`src/rtl/if_id_queue.sv`:
```
// if_id_queue: DEPTH-entry in-order IF/ID instruction queue with valid/ready, flush and NOP injection.
// Optional macro IFIDQ_FAULT_EN adds a per-entry fetch access-fault bit (fault_i_IFIDQ/fault_o_IFIDQ).
module if_id_queue #(
   parameter int                   INSTR_W   = 32,
   parameter int                   ADDR_W    = 32,
   parameter int                   DEPTH     = 2,
   parameter logic [INSTR_W-1:0]   NOP_INSTR = 32'h00000013,
   parameter logic [ADDR_W-1:0]    RST_PC    = 32'h00000000
) (
   input  logic                         clk_i_IFIDQ,
   input  logic                         rst_i_IFIDQ,
   input  logic [INSTR_W-1:0]           instr_i_IFIDQ,
   input  logic [ADDR_W-1:0]            pc_addr_i_IFIDQ,
   input  logic                         valid_i_IFIDQ,
   output logic                         ready_o_IFIDQ,
   input  logic                         flush_i_IFIDQ,
`ifdef IFIDQ_FAULT_EN
   input  logic                         fault_i_IFIDQ,
   output logic                         fault_o_IFIDQ,
`endif
   output logic [INSTR_W-1:0]           instr_o_IFIDQ,
   output logic [ADDR_W-1:0]            pc_addr_o_IFIDQ,
   output logic                         valid_o_IFIDQ,
   input  logic                         ready_i_IFIDQ,
   output logic [$clog2(DEPTH+1)-1:0]   count_o_IFIDQ
);
   localparam int PW = $clog2(DEPTH);
   localparam int CW = $clog2(DEPTH+1);
   logic [INSTR_W-1:0] mem_instr [DEPTH];
   logic [ADDR_W-1:0]  mem_pc    [DEPTH];
   logic [PW-1:0]      rd_ptr, wr_ptr;
   logic [CW-1:0]      count;
   logic               push, pop;
   assign ready_o_IFIDQ = count != CW'(DEPTH);
   assign valid_o_IFIDQ = count != '0;
   assign push = valid_i_IFIDQ && ready_o_IFIDQ;
   assign pop  = valid_o_IFIDQ && ready_i_IFIDQ;
   assign count_o_IFIDQ = count;
   assign instr_o_IFIDQ   = valid_o_IFIDQ ? mem_instr[rd_ptr] : NOP_INSTR;
   assign pc_addr_o_IFIDQ = valid_o_IFIDQ ? mem_pc[rd_ptr]    : RST_PC;
   always_ff @(posedge clk_i_IFIDQ) begin
      if (!rst_i_IFIDQ || flush_i_IFIDQ) begin
         count  <= '0;
         rd_ptr <= '0;
         wr_ptr <= '0;
      end else begin
         if (push) wr_ptr <= wr_ptr + 1'b1;
         if (pop) rd_ptr <= rd_ptr + 1'b1;
         count <= count + CW'(push) - CW'(pop);
      end
   end
   // payload storage needs no reset: valid_o masks stale entries
   always_ff @(posedge clk_i_IFIDQ) begin
      if (push) begin
         mem_instr[wr_ptr] <= instr_i_IFIDQ;
         mem_pc[wr_ptr]    <= pc_addr_i_IFIDQ;
      end
   end
`ifdef IFIDQ_FAULT_EN
   logic mem_fault [DEPTH];
   always_ff @(posedge clk_i_IFIDQ) begin
      if (push) mem_fault[wr_ptr] <= fault_i_IFIDQ;
   end
   assign fault_o_IFIDQ = valid_o_IFIDQ && mem_fault[rd_ptr];
`endif
endmodule

```
`config.mk`:
```
export PLATFORM = ihp-sg13g2
export DESIGN_NAME = if_id_queue
export DESIGN_NICKNAME = d
export VERILOG_FILES = /design/src/rtl/if_id_queue.sv
export SDC_FILE = /design/constraint.sdc
export NUM_CORES = 1
export LEC_CHECK = 0
export ABC_AREA = 1
export CORE_MARGIN = 25
export CORE_UTILIZATION = 55
export DETAILED_ROUTE_END_ITERATION = 8
export DONT_BUFFER_PORTS = 1
export PLACE_DENSITY = 0.74
export SLEW_MARGIN = 20
export SYNTH_ARGS = -nofsm -noshare
export SYNTH_HDL_FRONTEND = slang
export SYNTH_SLANG_ARGS = --single-unit
export TNS_END_PERCENT = 100
```
`constraint.sdc`:
```
create_clock -name clk_i_IFIDQ -period 1.12 [get_ports clk_i_IFIDQ]
set_input_delay 0.28 -clock clk_i_IFIDQ [delete_from_list [all_inputs] [get_ports clk_i_IFIDQ]]
set_output_delay 0.28 -clock clk_i_IFIDQ [all_outputs]
set_load 0.02 [all_outputs]
```
### Yosys cells after proc, flatten, opt, wreduce, memory -nomap -nowiden

Memory sizes are Yosys's and may differ from the RTL's. A register that Yosys moved wholly into a read port is not among the register bits.
Index checks and enable logic that the tools add are counted.

* equality and inequality tests: 1
* add/sub/neg operators: 4
* multiplexer cells: 8
* reduce and logical (&&, ||, !) cells: 5

Operator list (count)
* $mux 32: 2
* $mux 1: 6
* $add 1x1->1 const B: 2
* $add 2x1->2: 1
* $logic_and 1x1->1: 2
* $ne 2x2->1 const B: 1
* $reduce_bool 2->1: 1
* $sub 2x1->2: 1
* $logic_not 1->1: 1
* $logic_or 1x1->1: 1

* output and inout bits: 68
* bits of input ports: 69
* bits in writable memories: 128
* word-level logic and storage cells: 23
* memories kept: 2
* register bits: 4

Memory list
* mem_instr: words 2, bits a word 32, rd ports 1, clocked after Yosys merged registers in 1, write ports 1, line 29 `logic [INSTR_W-1:0] mem_instr [DEPTH];`
* mem_pc: words 2, bits a word 32, rd ports 1, clocked after Yosys merged registers in 1, write ports 1, line 30 `logic [ADDR_W-1:0] mem_pc [DEPTH];`

### Logic depth before layout (Yosys ltp)

Gate-level depths: netlist (run 1).

* depth after elaboration: 4
* mapped depth: 10
* mapped depth without buffers: 9

### Worst setup path after synthesis (run 1)

No wires, ideal clock.

* kind: register to output
* start: register count[1], in the netlist count_o_IFIDQ[1]
* end: output instr_o_IFIDQ[10]
* cell stages (with the launch flop): 8
* arrival time: 0.893 ns
* data required time: 0.840 ns
* path slack: -0.053 ns
* path buffers: 3
* cell sequence: dfrbpq_1 buf_16 nor2_2 inv_2 buf_4 buf_2 o21ai_1 a21oi_1

* cells in the longest elaborated chain, start to end: 2

RTL lines
* start, declared: line 32 `logic [CW-1:0] count;`
* start signal, assigned: line 49 `count <= count + CW'(push) - CW'(pop);`
* $reduce_bool 2->1: line 35 `assign valid_o_IFIDQ = count != '0;`
* $mux 32: line 39 `assign instr_o_IFIDQ = valid_o_IFIDQ ? mem_instr[rd_ptr] : NOP_INSTR;`
* end, declared: line 21 `output logic [INSTR_W-1:0] instr_o_IFIDQ,`

Every way passes these cells.

### Worst setup path after layout (run 1)

* start: register count[0], in the netlist count_o_IFIDQ[0]
* end: output instr_o_IFIDQ[31]

Same word-level chain as after synthesis.

==> results of run 1 <==
cells by family (layout without fill, tap and decap cells):
group,Yosys count,count (layout),share of synthesized area (%)
AO/OA/AOI/OAI,256,256,21.7
buffers and inverters,181,321,13.0
AND/OR/NAND/NOR,159,159,11.5
flip-flops,133,133,53.7
other,1,133,0.0598
XOR/XNOR,1,1,0.120
timing repair:
action                     CTS  global route
setup buffers                4             8
hold buffers                 0             1
setup endpoints to repair   66            71
hold endpoints to repair     0             1
pin swaps                   12            10
gates resized for setup     40            32
final timing paths:
path                                          from  cells after the start  slack (ps)           endpoint
worst max-delay path              count_o_IFIDQ[0]                      7        -270  instr_o_IFIDQ[31]
worst min-delay path            pc_addr_i_IFIDQ[8]                      2          30       mem_pc[1][8]
worst max register to register    count_o_IFIDQ[0]                     10           0   count_o_IFIDQ[1]
worst min register to register     mem_instr[0][2]                      2         290    mem_instr[0][2]
worst register-to-register path: stages (launching register included):
cell and delay (ps):
dfrbpq_2 180, nor2_2 90, inv_4 80, buf_16 100, buf_16 70, buf_1 60
nand2_1 30, nand2_1 80, a21oi_1 130, nand2_1 70, nor2b_1 80
power breakdown:
part	internal (mW)	switching (mW)	total (mW)
combinational	0.714	0.865	1.58
sequential	7.45	0.363	7.82
clock	4.25	1.76	6.01
total	12.4	2.99	15.4
routing by layer:
layer / wire [um] / global-route usage, % / vias to the layer above
Metal2: 14100 / 21.7 / 2381
Metal1: - / - / 2843
Metal3: 9850 / 12.1 / 64
Metal4: 336 / 0 / 2
Metal5: 2 / 0 / -
sequential cells by signal (all words and copies together), names as in the netlist, named ones only:
| register | count |
|---|---|
| wr_ptr | 1 |
| count_o_IFIDQ | 2 |
| mem_instr | 64 |
| rd_ptr | 1 |
| mem_pc | 64 |
area by class of cell:
| class | count | share of cell area (%) |
|---|---|---|
| clock buffer | 50 | 9.16 |
| clock inverter | 5 | 0.165 |
| inverter | 132 | 4.47 |
| multi-input combinational | 416 | 26.3 |
| sequential | 133 | 39.5 |
| tie | 133 | 5.85 |
| timing repair buffer | 134 | 14.6 |
per-stage QoR:
stage                     std cells  area (um2)  hold WS, ps  setup WS (ps)
after floorplan                 863       13400          263           51.2
after global placement          935       14200          275           23.5
after detailed placement        936       14200          281          -78.9
after CTS                       995       16100         11.6           -276
after global routing           1003       16500         2.72           -341
final                          1003       16500         29.6           -271
cell usage in the layout (no fill, tap or decap), types with 4 or more instances in the layout:
cell type  instances
buf_2             20
a21oi_1           22
dfrbpq_1         130
buf_4             10
nand3_1            4
nor2_1             9
tiehi            133
nand2_1           76
a21oi_2          108
buf_1             45
nor2_2            58
buf_8             76
nand2_2            8
o21ai_1          126
buf_16            32
inv_1            134
==> impl_metrics.env, run 1 <==
export IMPL_fill_cells=867
export IMPL_cp_start_kind="flop"
export IMPL_peakVddDrop_v=0.0283
export IMPL_slowest_delay_ps=180
export IMPL_tapcell_inserted=0
export IMPL_drtIter0Drc=287
export IMPL_layout_worst_path_cycle_share_pct=124
export IMPL_fin_crit_ps=1390
export IMPL_antenna_left=0
export IMPL_antenna_found_initial=0
export IMPL_avgSynthCellArea_um2=16.6
export IMPL_grt_pass1_vias=5593
export IMPL_io_buffers=0
export IMPL_worstSetupPathType="flop to output pin"
export IMPL_synth_seq_cells=133
export IMPL_rsz0062_at_grt="true"
export IMPL_cts_tree="done"
export IMPL_skew_ps=6.33
export IMPL_synthCells=731
export IMPL_cts_root_buffer="buf_8"
export IMPL_numCtsBuffers=49
export IMPL_io_pins=137
export IMPL_synth_seq_area_share_pct=53.7
export IMPL_crit_arrival_ps=1110
export IMPL_critPathBufInv=4
export IMPL_drive_above_1_share_pct=31.8
export IMPL_worstMarginPinSlew_ps=176
export IMPL_grt_start_max_net_pins=17
export IMPL_dieArea_mm2=0.0394
export IMPL_clock_fmax_mhz=719
export IMPL_worst_slack_ps=-271
export IMPL_crit_path_max_fanout=8
export IMPL_critPathTopFamily="buffers and inverters"
export IMPL_ys_warn_count=1
export IMPL_cp_end_kind="output pin"
export IMPL_synth_common_cells="133 x dfrbpq_1, 129 x inv_1, 126 x o21ai_1"
export IMPL_yosysMostFrequentCell="dfrbpq_1"
export IMPL_drt_vias_per_instance=5.27
export IMPL_ys_flop_type="dfrbpq_1"
export IMPL_clk_latency_ps=370
export IMPL_final_util_pct=77.7
export IMPL_slew_violations=0
export IMPL_drv_fanout=1
export IMPL_die_h_um=199
export IMPL_hold_viol_final=0
export IMPL_status="finished with violations"
export IMPL_violations="max-fanout violations, negative setup slack"
export IMPL_overflow=0
export IMPL_nNetsFinal=1068
export IMPL_firstDrtPassIters=4
export IMPL_multiInputGateArea_mm2=0.00434
export IMPL_coreArea_mm2=0.0212
export IMPL_cts_sinks=133
export IMPL_rows=38
export IMPL_tns_ps=-13410
export IMPL_wl_per_cell_um=24.3
export IMPL_htree_num_levels=5
export IMPL_min_path_type="primary input to flop"
export IMPL_drc_errors=0
export IMPL_n_antenna_cell=0
export IMPL_critPathRequiredTime_ps=840
export IMPL_gp_congestion=0.534
export IMPL_powerDensity_mw_per_mm2=934
export IMPL_p_leak_nw=453
export IMPL_regArea_mm2=0.00652
export IMPL_power_total_mw=15.4
export IMPL_grt_first_pass_wirelength_um=37000
export IMPL_die_width_um=199
export IMPL_vias=5290
export IMPL_globalRouteTotalUtil_pct=8.19
export IMPL_maxCapViolations=0
export IMPL_yosys_top_cells_area="dfrbpq_1 54%, o21ai_1 9.4%, a21oi_2 6.8%, inv_1 5.8%, a21oi_1 5.5%"
export IMPL_setup_violations=65
export IMPL_path_cells="nor2_2 > inv_4 > buf_16 > buf_1 > o21ai_1 > a21oi_1 > buf_2"
export IMPL_synth_area_leader_cell="dfrbpq_1"
export IMPL_synth_area_mm2=0.0121
export IMPL_path_clk_slew_ps=30
export IMPL_dpl_hpwl_um=18600
export IMPL_cts_max_path_buffers=3
export IMPL_area_delta_synth_final_pct=35.9
export IMPL_slew_headroom_pct=93.0
export IMPL_cp_slowest_cell="dfrbpq_2"
export IMPL_wl_um=24300
export IMPL_synth_distinct_cells=21
export IMPL_synth_top_area_share_pct=53.7
export IMPL_start_util_pct=57.2
(Power assumes the default switching activity.)
==> run 2, diff against run 1 <==
--- a/config.mk
+++ b/config.mk
@@ -7,10 +7,10 @@
 export LEC_CHECK = 0
 export ABC_AREA = 1
 export CORE_MARGIN = 25
-export CORE_UTILIZATION = 55
+export CORE_UTILIZATION = 50
 export DETAILED_ROUTE_END_ITERATION = 8
 export DONT_BUFFER_PORTS = 1
-export PLACE_DENSITY = 0.74
+export PLACE_DENSITY = 0.68
 export SLEW_MARGIN = 20
 export SYNTH_ARGS = -nofsm -noshare
 export SYNTH_HDL_FRONTEND = slang
==> run 2 against run 1 <==
Net effect: the run still ends with max-fanout violations, negative setup slack unresolved; worst setup slack better by 43 ps; critical path type unchanged; total power is 0.37% lower; largest power group unchanged; via count shrank 0.68%; clock-buffer cell count is the same.
==> impl_metrics.env, run 2 (synthesized netlist as in run 1, its figures left out) <==
export IMPL_start_util_pct=51.8
export IMPL_rsz0062_at_grt="true"
export IMPL_rows=40
export IMPL_maxCapViolations=0
export IMPL_final_common_cell="inv_1"
export IMPL_grt_first_pass_wirelength_um=37200
export IMPL_nNetsFinal=1062
export IMPL_n_antenna_cell=0
export IMPL_cts_tree="done"
export IMPL_crit_arrival_ps=1070
export IMPL_vias=5254
export IMPL_metal2_length_um=13900
export IMPL_path_clk_slew_ps=20
export IMPL_power_total_mw=15.3
export IMPL_drtIter0Drc=188
export IMPL_drv_fanout=1
export IMPL_status="finished with violations"
export IMPL_drive_above_1_share_pct=33.2
export IMPL_metal4WireLength_um=321
export IMPL_cp_start_kind="flop"
export IMPL_slew_violations=0
export IMPL_slew_headroom_pct=93.0
export IMPL_skew_ps=6.33
export IMPL_io_buffers=0
export IMPL_htree_num_levels=5
export IMPL_fill_cells=1049
export IMPL_cts_sinks=133
export IMPL_overflow=0
export IMPL_ctsHoldBuffers=0
export IMPL_drt_vias_per_instance=5.27
export IMPL_die_h_um=206
export IMPL_numCtsBuffers=49
export IMPL_io_pins=137
export IMPL_p_int_mw=12.4
export IMPL_clock_fmax_mhz=741
export IMPL_cts_max_path_buffers=3
export IMPL_grt_pass1_vias=5505
export IMPL_fin_crit_ps=1350
export IMPL_worstSetupPathType="flop to output pin"
export IMPL_swShare_pct=19.2
export IMPL_dieArea_mm2=0.0424
export IMPL_fin_cells=997
export IMPL_post_dp_cell_area_mm2=0.0139
export IMPL_rr_worst_depth=11
export IMPL_dpl_hpwl_um=18900
export IMPL_wl_per_cell_um=24.4
export IMPL_multiInputGateArea_mm2=0.00433
export IMPL_antenna_found_initial=0
export IMPL_layout_worst_path_cycle_share_pct=120
export IMPL_wl_um=24300
export IMPL_power_switching_mw=2.94
export IMPL_p_leak_nw=589
export IMPL_setup_violations=108
export IMPL_worst_slack_ps=-229
export IMPL_layout_common_cells="134 x inv_1, 133 x tiehi, 130 x dfrbpq_1"
export IMPL_post_place_cells=930
export IMPL_p_seq_share_pct=50.9
export IMPL_cts_root_buffer="buf_8"
export IMPL_cp_end_kind="output pin"
export IMPL_grt_start_max_net_pins=17
export IMPL_hold_viol_final=0
export IMPL_area_delta_synth_final_pct=36.0
export IMPL_tapcell_inserted=0
export IMPL_gp_congestion=0.543
export IMPL_firstDrtPassIters=4
export IMPL_worstMarginPinSlew_ps=176
export IMPL_metal3_length_um=10100
export IMPL_globalRouteTotalUtil_pct=7.68
export IMPL_crit_path_max_fanout=7
export IMPL_antenna_left=0
export IMPL_highest_layer="Metal4"
export IMPL_regArea_mm2=0.00652
export IMPL_peakVddDrop_v=0.0140
export IMPL_stdcell_area_mm2=0.0165
export IMPL_coreArea_mm2=0.0234
export IMPL_drc_errors=0
export IMPL_die_width_um=206
export IMPL_clk_latency_ps=370
export IMPL_power_frac_clock_pct=39.0
export IMPL_critPathRequiredTime_ps=840
export IMPL_p_comb_share_pct=10.1
export IMPL_min_path_type="primary input to flop"
export IMPL_violations="max-fanout violations, negative setup slack"
export IMPL_hold_depth=2
export IMPL_powerDensity_mw_per_mm2=930
-- run 2: changes by cell type in the layout (fill, tap and decap cells not counted), moves of 3 or more --
cell / delta
buf_1: -20
buf_8: +15
nand2_2: -3
buf_16: -5
nand2_1: +3
buf_2: +4
-- run 2: layout make-up --
class,instances,area share [%]
inverters,132,4.49
tie cells,133,5.85
clock inverters,5,0.165
repair buffers,128,14.6
flip-flops and latches,133,39.5
multi-input cells,416,26.2
clock buffers,50,9.15
-- run 2: critical path, cell delays in order, from the launching register on --
cell      delay [ps]
dfrbpq_2         190
nor2_2            80
inv_4             50
buf_8            100
buf_8             80
o21ai_1           40
a21oi_1           50
buf_2            110
-- run 2: final timing paths --
kind | start | endpoint | slack (ps)
min | instr_i_IFIDQ[27] | mem_instr[1][27] | 30
min reg2reg | mem_instr[0][31] | mem_instr[0][31] | 290
max | count_o_IFIDQ[1] | instr_o_IFIDQ[5] | -230
max reg2reg | count_o_IFIDQ[0] | mem_pc[1][4] | -50
-- run 2: power groups by stage --
stage / combinational (mW) / clock, mW / sequential, mW
after CTS: 1.50 / 6.04 / 7.82
after floorplan: 1.09 / 0 / 7.75
after global placement: 1.34 / 0 / 7.83
final: 1.56 / 5.98 / 7.81
after detailed placement: 1.40 / 0 / 7.86
after global routing: 1.73 / 6.29 / 7.88
-- run 2: per-layer routing --
metal,up-vias,track usage (%)
Metal5,-,0
Metal4,0,0
Metal3,61,11.6
Metal2,2364,20.0
Metal1,2829,-
-- run 2: per-stage QoR --
| stage | setup TNS [ps] | util, % | hold slack [ps] | worst slack, ps |
|---|---|---|---|---|
| floorplan | 0 | - | 263 | 51.2 |
| global placement | 0 | 59.4 | 275 | 17.4 |
| detailed placement | 0 | 59.4 | 280 | 10.2 |
| CTS | -13820 | 68.8 | 17.5 | -246 |
| global route | -21890 | 70.4 | 13.8 | -306 |
| finish | -13570 | 70.4 | 34.3 | -229 |
-- run 2: what timing repair did --
action,CTS,global route
setup buffers,5,7
pin swaps,18,4
hold endpoints to repair,0,0
setup endpoints to repair,66,103
gates cloned,0,0
gates resized for setup,78,43
==> run 3, diff against run 2 <==
==> constraint.sdc (replaced) <==
create_clock -name clk_i_IFIDQ -period 1.4 [get_ports clk_i_IFIDQ]
set_input_delay 0.35 -clock clk_i_IFIDQ [delete_from_list [all_inputs] [get_ports clk_i_IFIDQ]]
set_output_delay 0.35 -clock clk_i_IFIDQ [all_outputs]
set_load 0.02 [all_outputs]
==> run 3 against run 2 <==
Net effect: the flow still finishes with violations (max-fanout violations, negative setup slack); non-clock buffer count increased by 43; worst setup slack better by 120 ps; worst hold slack better by 73 ps; cell count grew 4.2%; sequential share of layout area up 0.33 points; critical path type unchanged; highest routed layer unchanged.
==> impl_metrics.env, run 3 (synthesized netlist as in run 1, its figures left out) <==
export IMPL_p_leak_nw=591
export IMPL_die_h_um=206
export IMPL_vias=5458
export IMPL_globalRouteTotalUtil_pct=7.82
export IMPL_n_antenna_cell=0
export IMPL_setup_violations=61
export IMPL_hold_depth=2
export IMPL_wl_per_cell_um=23.8
export IMPL_slew_violations=0
export IMPL_hold_end="mem_instr[1][28]"
export IMPL_tapcell_inserted=0
export IMPL_numCtsBuffers=49
export IMPL_nNetsFinal=1105
export IMPL_drt_vias_per_instance=5.25
export IMPL_layout_worst_path_cycle_share_pct=108
export IMPL_metal4WireLength_um=559
export IMPL_final_util_pct=69.8
export IMPL_drive_above_1_share_pct=29.4
export IMPL_worstSetupPathType="flop to output pin"
export IMPL_cp_end_kind="output pin"
export IMPL_cp_start_kind="flop"
export IMPL_power_frac_clock_pct=39.0
export IMPL_drtIter0Drc=253
export IMPL_peakVddDrop_v=0.0327
export IMPL_powerDensity_mw_per_mm2=750
export IMPL_crit_path_max_fanout=8
export IMPL_metal3_length_um=10000
export IMPL_worstMarginPinSlew_ps=232
export IMPL_io_buffers=0
export IMPL_violations="max-fanout violations, negative setup slack"
export IMPL_p_seq_share_pct=50.9
export IMPL_fill_cells=1069
export IMPL_grt_start_max_net_pins=17
export IMPL_skew_ps=5.37
export IMPL_status="finished with violations"
export IMPL_antenna_left=0
export IMPL_worst_slack_ps=-111
export IMPL_drv_fanout=1
export IMPL_rsz0062_at_grt="true"
export IMPL_rows=40
export IMPL_dpl_hpwl_um=18900
export IMPL_highest_layer="Metal4"
export IMPL_htree_num_levels=5
export IMPL_swShare_pct=19.1
export IMPL_r2r_slack_ps=120
export IMPL_cts_sinks=133
export IMPL_drc_errors=0
export IMPL_p_comb_share_pct=10.1
export IMPL_cts_tree="done"
export IMPL_cts_max_path_buffers=3
export IMPL_antenna_found_initial=0
export IMPL_firstDrtPassIters=5
export IMPL_hold_viol_final=0
export IMPL_rr_worst_depth=9
export IMPL_gp_congestion=0.549
export IMPL_power_switching_mw=2.35
export IMPL_io_pins=137
export IMPL_overflow=0
export IMPL_start_util_pct=51.8
export IMPL_cts_root_buffer="buf_8"
export IMPL_dieArea_mm2=0.0424
export IMPL_final_common_cell="inv_1"
export IMPL_r2r_start="count_o_IFIDQ[1]"
export IMPL_clock_fmax_mhz=662
export IMPL_coreArea_mm2=0.0234
export IMPL_die_width_um=206
export IMPL_layout_common_cells="134 x inv_1, 133 x tiehi, 130 x dfrbpq_1"
export IMPL_fin_crit_ps=1510
export IMPL_rr_endpoint="mem_instr[1][29]"
export IMPL_maxCapViolations=0
export IMPL_wl_um=24700
export IMPL_grt_first_pass_wirelength_um=38000
export IMPL_crit_arrival_ps=1160
export IMPL_slew_headroom_pct=90.7
export IMPL_hold_ws_ps=108
export IMPL_min_path_type="primary input to flop"
export IMPL_grt_pass1_vias=5766
export IMPL_area_delta_synth_final_pct=34.8
export IMPL_path_clk_slew_ps=20
export IMPL_hold_start="instr_i_IFIDQ[28]"
export IMPL_metal2_length_um=14200
export IMPL_ctsHoldBuffers=0
export IMPL_p_int_mw=9.93
export IMPL_critPathRequiredTime_ps=1050
export IMPL_clk_latency_ps=360
[run 3: cell types whose count changed in the layout (fill, tap and decap cells not counted), sizes merged]
cell | previous run | this run
buf | 178 | 220
[run 3: worst max-delay path by stage]
stage | startpoint | endpoint | slack (ps) | cells after the start
finish | flop | pc_addr_o_IFIDQ[23] | -110 | 7
global route | flop | pc_addr_o_IFIDQ[23] | -210 | 7
CTS | flop | instr_o_IFIDQ[24] | -120 | 8
detailed placement | count_o_IFIDQ[1] | instr_o_IFIDQ[21] | 80 | 7
global placement | count_o_IFIDQ[1] | instr_o_IFIDQ[23] | 140 | 7
floorplan | count_o_IFIDQ[1] | instr_o_IFIDQ[10] | 160 | 7
[run 3: worst max-delay path, stage by stage, from the launching register on]
cell	delay, ps
dfrbpq_2	190
inv_4	60
buf_16	90
buf_16	80
buf_16	70
o21ai_1	120
a21oi_1	70
buf_2	110
[run 3: what timing repair did]
action,in CTS,in global routing
endpoints found under the setup margin,64,64
setup buffers,5,6
pin swaps,14,17
gates resized for setup,64,29
[run 3: per-layer routing]
metal,vias to the layer above,GRT usage [%]
Metal5,-,0
Metal4,0,0.167
Metal3,95,11.4
Metal2,2443,20.7
Metal1,2920,-
[run 3: power groups by stage]
| stage | logic, mW | clock network (mW) | registers (mW) |
|---|---|---|---|
| 2_1_floorplan | 0.831 | 0 | 6.20 |
| 3_3_place_gp | 1.03 | 0 | 6.26 |
| 3_5_place_dp | 1.08 | 0 | 6.29 |
| 4_1_cts | 1.19 | 4.83 | 6.26 |
| 5_1_grt | 1.38 | 5.03 | 6.31 |
| 6_report | 1.24 | 4.79 | 6.26 |
[run 3: area by class of cell]
class / instances / area, um2 / area share [%]
sequential: 133 / 6520 / 39.8
multi-input combinational: 416 / 4100 / 25.0
timing repair buffer: 171 / 2530 / 15.4
clock buffer: 49 / 1500 / 9.19
tie: 133 / 965 / 5.90
inverter: 132 / 731 / 4.47
clock inverter: 5 / 27.2 / 0.166
[run 3: metrics by stage]
stage | setup slack (ps) | power, mW | setup TNS (ps) | cell area, um2 | instances
3_3_place_gp | 139 | 7.29 | 0 | 13900 | 973
2_1_floorplan | 157 | 7.03 | 0 | 13100 | 863
6_report | -111 | 12.3 | -2190 | 16400 | 1039
4_1_cts | -115 | 12.3 | -4210 | 16000 | 1033
5_1_grt | -207 | 12.7 | -7720 | 16400 | 1039
3_5_place_dp | 81.9 | 7.36 | 0 | 13900 | 974
